## src/rtl/adc_spi_responder.sv

```systemverilog
// adc_spi_responder: emulates the ADC end of the serial link driven by adc_fsm.
// The serial pins are oversampled on clk, which must run at least 8x SCLK.
// An 8-bit control byte is decoded from the command bits. Its SEL field
// picks one of NCH parallel sample words. That word is shifted out MSB first
// after a one-bit busy period, during which SSTRB is high.
//
// Ports:
//   clk        system clock
//   rst        synchronous reset, active low
//   CSnot      chip select from the master, active low
//   SCLK       serial clock from the master, idles low
//   DIN        serial command bits, sampled on SCLK rise
//   DOUT       serial result bits, updated on SCLK fall
//   SSTRB      conversion strobe, high for the busy-bit period
//   ch_data    NCH sample words; channel k is at [k*DATA_W +: DATA_W]
//   ctrl_byte  last accepted control byte
//   ctrl_valid one-clk pulse when ctrl_byte updates
//   busy       high from start-bit acceptance until the return to IDLE
`timescale 1ns/1ps
module adc_spi_responder #(
   parameter int unsigned DATA_W      = 8,
   parameter int unsigned NCH         = 8,
   parameter int unsigned SYNC_STAGES = 2
) (
   input  logic                   clk,
   input  logic                   rst,
   input  logic                   CSnot,
   input  logic                   SCLK,
   input  logic                   DIN,
   output logic                   DOUT,
   output logic                   SSTRB,
   input  logic [NCH*DATA_W-1:0]  ch_data,
   output logic [7:0]             ctrl_byte,
   output logic                   ctrl_valid,
   output logic                   busy
);

   // The counter tracks both the command bits (8) and the result bits (DATA_W).
   localparam int unsigned CNT_MAX = (DATA_W > 8) ? DATA_W : 8;
   localparam int unsigned CNT_W   = $clog2(CNT_MAX + 1);

   typedef enum logic [2:0] {
      S_IDLE,
      S_CTRL,
      S_WAIT,
      S_DATA,
      S_TAIL
   } state_t;

   state_t              state, state_n;
   logic [SYNC_STAGES-1:0] cs_sync, sclk_sync, din_sync;
   logic                sclk_d;
   logic                cs_s, sclk_s, din_s, sclk_rise, sclk_fall;
   logic [CNT_W-1:0]    cnt, cnt_n;
   logic [6:0]          ctrl_sr, ctrl_sr_n;
   logic [7:0]          ctrl_shift;
   logic [DATA_W-1:0]   data_sr, data_sr_n, sel_word;
   logic                dout_n, sstrb_n, busy_n, ctrl_valid_n;
   logic [7:0]          ctrl_byte_n;

   assign cs_s      = cs_sync[SYNC_STAGES-1];
   assign sclk_s    = sclk_sync[SYNC_STAGES-1];
   assign din_s     = din_sync[SYNC_STAGES-1];
   assign sclk_rise = sclk_s & ~sclk_d;
   assign sclk_fall = ~sclk_s & sclk_d;
   assign ctrl_shift = {ctrl_sr, din_s};

   // Word selected by the accepted SEL field; channels past NCH read as zero.
   always_comb begin
      sel_word = '0;
      for (int unsigned k = 0; k < NCH; k++) begin
         if (32'(ctrl_byte[6:4]) == k) sel_word = ch_data[k*DATA_W +: DATA_W];
      end
   end

   // Next-state and next-output logic.
   always_comb begin
      state_n      = state;
      cnt_n        = cnt;
      ctrl_sr_n    = ctrl_sr;
      data_sr_n    = data_sr;
      dout_n       = DOUT;
      sstrb_n      = SSTRB;
      ctrl_byte_n  = ctrl_byte;
      ctrl_valid_n = 1'b0;

      // A deasserted chip select overrides any SCLK edge seen in the same clk.
      if (cs_s) begin
         state_n = S_IDLE;
         dout_n  = 1'b0;
         sstrb_n = 1'b0;
      end else begin
         case (state)
            S_IDLE: begin
               dout_n  = 1'b0;
               sstrb_n = 1'b0;
               if (sclk_rise && din_s) begin
                  state_n   = S_CTRL;
                  cnt_n     = CNT_W'(1);
                  ctrl_sr_n = 7'h01;
               end
            end
            S_CTRL: begin
               if (sclk_rise) begin
                  ctrl_sr_n = ctrl_shift[6:0];
                  cnt_n     = cnt + CNT_W'(1);
                  if (cnt == CNT_W'(7)) begin
                     ctrl_byte_n  = ctrl_shift;
                     ctrl_valid_n = 1'b1;
                     state_n      = S_WAIT;
                  end
               end
            end
            S_WAIT: begin
               if (sclk_fall) begin
                  data_sr_n = sel_word;
                  sstrb_n   = 1'b1;
                  dout_n    = 1'b0;
                  cnt_n     = '0;
                  state_n   = S_DATA;
               end
            end
            S_DATA: begin
               if (sclk_fall) begin
                  sstrb_n = 1'b0;
                  if (cnt == CNT_W'(DATA_W)) begin
                     dout_n  = 1'b0;
                     state_n = S_TAIL;
                  end else begin
                     dout_n    = data_sr[DATA_W-1];
                     data_sr_n = data_sr << 1;
                     cnt_n     = cnt + CNT_W'(1);
                  end
               end
            end
            S_TAIL: begin
               dout_n = 1'b0;
               // A new start bit here begins a back-to-back conversion.
               if (sclk_rise && din_s) begin
                  state_n   = S_CTRL;
                  cnt_n     = CNT_W'(1);
                  ctrl_sr_n = 7'h01;
               end
            end
            default: begin
               state_n = S_IDLE;
               dout_n  = 1'b0;
               sstrb_n = 1'b0;
            end
         endcase
      end

      busy_n = (state_n != S_IDLE);
   end

   // Synchronizers, state register and registered outputs.
   always_ff @(posedge clk) begin
      if (!rst) begin
         cs_sync    <= '1;
         sclk_sync  <= '0;
         din_sync   <= '0;
         sclk_d     <= 1'b0;
         state      <= S_IDLE;
         cnt        <= '0;
         ctrl_sr    <= '0;
         data_sr    <= '0;
         DOUT       <= 1'b0;
         SSTRB      <= 1'b0;
         busy       <= 1'b0;
         ctrl_valid <= 1'b0;
         ctrl_byte  <= 8'h00;
      end else begin
         cs_sync    <= {cs_sync[SYNC_STAGES-2:0], CSnot};
         sclk_sync  <= {sclk_sync[SYNC_STAGES-2:0], SCLK};
         din_sync   <= {din_sync[SYNC_STAGES-2:0], DIN};
         sclk_d     <= sclk_s;
         state      <= state_n;
         cnt        <= cnt_n;
         ctrl_sr    <= ctrl_sr_n;
         data_sr    <= data_sr_n;
         DOUT       <= dout_n;
         SSTRB      <= sstrb_n;
         busy       <= busy_n;
         ctrl_valid <= ctrl_valid_n;
         ctrl_byte  <= ctrl_byte_n;
      end
   end

endmodule

```

## config.mk

```make
export PLATFORM = ihp-sg13g2
export DESIGN_NAME = adc_spi_responder
export DESIGN_NICKNAME = d
export VERILOG_FILES = /design/src/rtl/adc_spi_responder.sv
export SDC_FILE = /design/constraint.sdc
export NUM_CORES = 1
export LEC_CHECK = 0
export ABC_AREA = 1
export BUFFER_PORTS_ARGS = -buffer_cell sg13g2_buf_4
export CAP_MARGIN = 5
export CORE_MARGIN = 20
export CORE_UTILIZATION = 40
export DETAILED_ROUTE_END_ITERATION = 12
export HOLD_SLACK_MARGIN = 0.08
export PLACE_DENSITY = 0.71
export SLEW_MARGIN = 20
export SYNTH_ARGS = -nofsm -noshare
export SYNTH_HDL_FRONTEND = slang
export SYNTH_SLANG_ARGS = --single-unit
```

## constraint.sdc

```tcl
create_clock -name clk -period 1.4 [get_ports clk]
set_input_delay 0.21 -clock clk [delete_from_list [all_inputs] [get_ports clk]]
set_output_delay 0.21 -clock clk [all_outputs]
set_load 0.05 [all_outputs]
```

* Yosys cells after proc, flatten, opt, wreduce, memory -nomap -nowiden *
Index checks and enable logic that the tools add are counted.

storage, ports and cells
  bits in registers = 41
  input port bits = 69
  output and inout bits = 12
  logic and storage cells = 94

operators by class
  add/sub/neg operators = 1
  equality and inequality tests = 18
  mux-type cells = 36
  bitwise logic cells = 9
  reduce and logical (&&, ||, !) cells = 17

operators with widths
  kind                                                 count
  2-to-1 mux 8 bit                                     11
  2-to-1 mux 3 bit                                     7
  2-to-1 mux 4 bit                                     5
  one-hot mux 4 bit (4 select lines)                   1
  one-hot mux 8 bit (2 select lines)                   1
  equality test 3 bit, second input constant           5
  2-to-1 mux 7 bit                                     2
  one-hot mux 7 bit (2 select lines)                   1
  equality test 3 x 2 -> 1 bit, second input constant  4
  one-hot mux 3 bit (4 select lines)                   1
  != test 2 bit, second input constant                 4
  AND reduction 4 bit                                  2
  inverter 1 bit                                       7
  AND reduction 7 bit                                  1
  equality test 3 x 1 -> 1 bit, second input constant  2
  logical NOT 3 bit                                    2
  one-hot mux 1 bit (3 select lines)                   2
  AND reduction 3 bit                                  2
  OR reduction 2 bit                                   3
  2-to-1 mux 1 bit                                     5
  AND reduction 5 bit                                  1
  adder 4 x 1 -> 4 bit, second input constant          1
  equality test 4 x 3 -> 1 bit, second input constant  1
  equality test 4 bit, second input constant           1
  7 further kinds                                      9

* Longest topological paths before layout *
  depth in word-level cells = 11
  gate-level depth with buffers = 10

* Worst setup path after synthesis *
No wires, ideal clock.

  kind = flip-flop to flip-flop
  from = register ctrl_byte[5]
  to = register data_sr[7]
  setup time = 0.123 ns
  arrival = 1.011 ns
  setup slack = 0.266 ns
  cell stages (with the launch flop) = 9
  path buffers = 0
  clock period less this slack = 1.134 ns
  cells stage by stage = dfrbpq_1 -> inv_1 -> nor2_1 -> nand3_1 -> nand2_1 -> nor2b_1 -> nand3_1 -> nand2_2 -> a21oi_2

between the ends
  cells in the longest elaborated chain, start to end = 11
  elaborated cells on any way between the ends = 18
  classes of those cells = eq/ne: 7; mux: 10; reduce/logical: 1

ends and longest elaborated chain
  element                                 RTL line  text
  start: declaration                      33        output logic [7:0] ctrl_byte,
  start signal: assignment                185       ctrl_byte <= ctrl_byte_n;
  logical NOT 3 bit                       72        if (32'(ctrl_byte[6:4]) == k) sel_word = ch_data[k*DATA_W +: DATA_W];
  2-to-1 mux 8 bit (7 in a row)           72
  2-to-1 mux 8 bit (*)                    72
  2-to-1 mux 8 bit (*)                    115       if (sclk_fall) begin
  one-hot mux 8 bit (2 select lines) (*)  93        case (state)
  end signal: assignment                  180       data_sr <= data_sr_n;
  end: declaration                        57        logic [DATA_W-1:0] data_sr, data_sr_n, sel_word;

Every way passes the cells marked *; elsewhere a longest branch is shown, timed or not. The select of a mux whose other input is x is not followed.
A chain may end at the register's enable or synchronous reset.

* Worst setup path after layout *
  from = register state[2]
  to = register data_sr[5]

between the ends
  cells in the longest elaborated chain, start to end = 3
  elaborated cells on any way between the ends = 8
  classes of those cells = eq/ne: 5; mux: 1; reduce/logical: 2

ends and longest elaborated chain
  element                                                               RTL line  text
  start: declaration                                                    50        state_t state, state_n;
  start signal: assignment                                              177       state <= state_n;
  equality test 3 x 2 -> 1 bit                                          93
  != test 2 bit (no line) / nonzero test 2 bit (equally long branches)  -
  AND reduction 5 bit (no line)                                         -

Several ways; a longest one is shown, not always the timed one.

==> results.sh <==
export IMPL_finalWirelength_um=10900
export IMPL_rows=28
export IMPL_status="finished, final reports clean"
export IMPL_cp_required_ns=1.50
export IMPL_place_hpwl_um=9320
export IMPL_finalClockSkew_ns=0.00546
export IMPL_antenna_found_initial=0
export IMPL_vias_per_cell=5.16
export IMPL_yosysUniqueCellTypes=27
export IMPL_timing_reg2reg_setup_slack_ns=0.14
export IMPL_regToRegEndpoint="data_sr[5]"
export IMPL_crit_top_cell="a21oi_1"
export IMPL_cts_sinks=41
export IMPL_fmax_ghz=0.796
export IMPL_critPathLaunchType="flip-flop"
export IMPL_ctsResizeCount=0
export IMPL_hold_class="in2reg"
export IMPL_nWellTaps=0
export IMPL_grt_max_degree=9
export IMPL_syn_instance_count=364
export IMPL_track_usage_pct=6.88
export IMPL_hold_buffers=0
export IMPL_final_antenna_net_count=0
export IMPL_rsz0062_at_grt="false"
export IMPL_postCtsSetupBuffers=0
export IMPL_gp_congestion=0.504
export IMPL_grt_busiest_layer="Metal2"
export IMPL_synth_area_um2=4780
export IMPL_yosysSeqAreaShare_pct=42.0
export IMPL_design_die_area_um2=22300
export IMPL_start_util_pct=41.4
export IMPL_min_period_ns=1.26
export IMPL_grt_use_metal3_pct=10.8
export IMPL_slew_headroom_pct=86.6
export IMPL_portBuffers=80
export IMPL_die_width_um=149
export IMPL_post_dp_cell_area_um2=6180
export IMPL_overflow=0
export IMPL_htree_levels=3
export IMPL_hold_end="din_sync[0]"
export IMPL_cp_end_kind="flip-flop"
export IMPL_finalCritPeriodShare_pct=89.7
export IMPL_hold_viol_final=0
export IMPL_crit_type="reg2reg"
export IMPL_setup_viol=0
export IMPL_slowest_delay_ns=0.25
export IMPL_report_final_slew_viol_count=0
export IMPL_worst_pin_slew_ns=0.335
export IMPL_area_delta_synth_final_pct=33.0
export IMPL_grt_use_metal4_pct=0
export IMPL_cp_max_fo=8
export IMPL_wire_per_inst_um=21.6
export IMPL_r2r_start="state[2]"
export IMPL_drtPass1Iterations=4
export IMPL_worstPathCellList="nor2_1, a21oi_1, nand3_1, buf_2, a21oi_1, nand2_1, a21oi_2"
export IMPL_grt_pass1_wl_um=17000
export IMPL_r2r_cells=7
export IMPL_p_leak_nw=354
export IMPL_postLayoutCellArea_um2=6350
export IMPL_worst_path_max_delay_cell="dfrbpq_1"
export IMPL_drc=0
export IMPL_power_density_nw_per_um2=356
export IMPL_core_area_um2=11500
export IMPL_nNetsFinal=569
export IMPL_crit_arrival_ns=1.35
export IMPL_vdd_drop_max_mv=4.40
export IMPL_metal2_usage_pct=17.6
export IMPL_ys_ff_latch=41
export IMPL_pin_count=81
export IMPL_clock_latency_ns=0.22
export IMPL_drive_above_1_share_pct=26.1
export IMPL_n_antenna_cell=0
export IMPL_cap_violations=0
export IMPL_syn_area_per_cell_um2=13.1
export IMPL_cts_buffers=9
export IMPL_yosys_warnings=1
export IMPL_die_y_um=149
export IMPL_cts_tree="done"
export IMPL_tns_ns=0
export IMPL_drv_fanout=0
export IMPL_hp_start="DIN"
export IMPL_cts_buffer_depth=2
export IMPL_drtIter0Drc=195
export IMPL_grt_pass1_vias=2662
export IMPL_clkSlewWorstSetupHoldPaths_ns=0.05
export IMPL_hold_depth=3
export IMPL_vias=2606
export IMPL_cts_root_buffer_cell="buf_4"
[Yosys cell counts (all sizes together)]
| master | instances | area (um^2) |
|---|---|---|
| inv | 41 | 236 |
| nand2 | 96 | 744 |
| nand3b | 1 | 12.7 |
| nor3 | 11 | 114 |
| a21oi | 51 | 517 |
| and2 | 1 | 9.07 |
| buf | 15 | 196 |
| a22oi | 2 | 21.7 |
| dfrbpq | 41 | 2010 |
| nand2b | 6 | 59.9 |
| tiehi | 1 | 7.26 |
| nor2b | 5 | 49.0 |
| nand3 | 42 | 381 |
| nor2 | 39 | 312 |
| o21ai | 12 | 109 |
[metrics by stage]
stage          setup slack [ns]  utilization, %  hold WS (ns)  std cells  total power [W]
2_1_floorplan             0.266               -         0.241        404          0.00165
3_3_place_gp              0.242            53.6         0.243        489          0.00176
6_report                  0.144            55.1         0.134        505          0.00226
5_1_grt                  0.0666            55.1         0.108        505          0.00234
3_5_place_dp              0.184            53.6         0.246        489          0.00177
4_1_cts                   0.166            55.1         0.117        505          0.00228
[layout by cell type (no fill, tap or decap)]
master,n
buf_1,17
buf_2,3
nand3_1,42
nor3_2,2
a21oi_2,10
nor2_1,31
nor2b_1,4
nand2_2,13
inv_1,43
tiehi,41
o21ai_1,12
dfrbpq_1,41
nor2b_2,1
nand3b_1,1
a22oi_1,2
nand2b_1,5
nor2_2,8
inv_4,1
nand2b_2,1
nor3_1,9
nand2_1,83
inv_2,4
a21oi_1,41
buf_4,89
and2_1,1
[routing by layer]
layer   wire, um  vias to the layer above  share of wire [%]
Metal5         0                        -                  0
Metal1         -                     1445                  -
Metal4       147                        0                1.4
Metal3      4810                       36                 44
Metal2      5920                     1125                 54
[worst max-delay path, delay by kind of cell, from the launching register on]
kind,cells,cell delay [ns]
AND/OR/NAND/NOR,3,0.42
AO/OA/AOI/OAI,3,0.28
flip-flops,1,0.25
buffers and inverters,1,0.20
[registers in the layout (all words and copies together) (netlist names)]
| signal | count |
|---|---|
| sclk_d | 1 |
| cs_sync | 2 |
| ctrl_sr | 7 |
| state | 3 |
| busy | 1 |
| data_sr | 8 |
| SSTRB | 1 |
| DOUT | 1 |
| cnt | 4 |
| sclk_sync | 2 |
| ctrl_byte | 8 |
| ctrl_valid | 1 |
| din_sync | 2 |
[cell type report]
class	instances	area, um^2
inverters	41	236
clock buffers	9	131
tie cells	41	298
fillers	688	5180
clock inverters	7	38.1
flip-flops and latches	41	2010
multi-input cells	266	2330
repair buffers	100	1310
[power by group]
group | total, W | switching [W] | internal, W
registers | 0.00159 | 0.00000292 | 0.00158
clock network | 0.000516 | 0.000265 | 0.000251
logic | 0.000161 | 0.0000576 | 0.000104
total | 0.00226 | 0.000325 | 0.00194
[worst max path at each step]
stage                  to  cells past startpoint          from  slack [ns]
6_report       data_sr[5]                      7      state[2]        0.14
5_1_grt        data_sr[5]                      7      state[2]        0.07
4_1_cts        data_sr[5]                      7      state[2]        0.17
3_5_place_dp   data_sr[5]                      7      state[2]        0.18
3_3_place_gp   data_sr[0]                      6  ctrl_byte[4]        0.24
2_1_floorplan  data_sr[7]                      8  ctrl_byte[5]        0.27
[logic make-up (layout without fill, tap and decap cells)]
logic type,Yosys count,after routing,share of synthesized area (%)
AND/OR/NAND/NOR,201,201,35.2
AO/OA/AOI/OAI,65,65,13.6
buffers and inverters,56,157,9.04
flip-flops,41,41,42.0
other,1,41,0.152
Power figures use the tool's default switching activity.
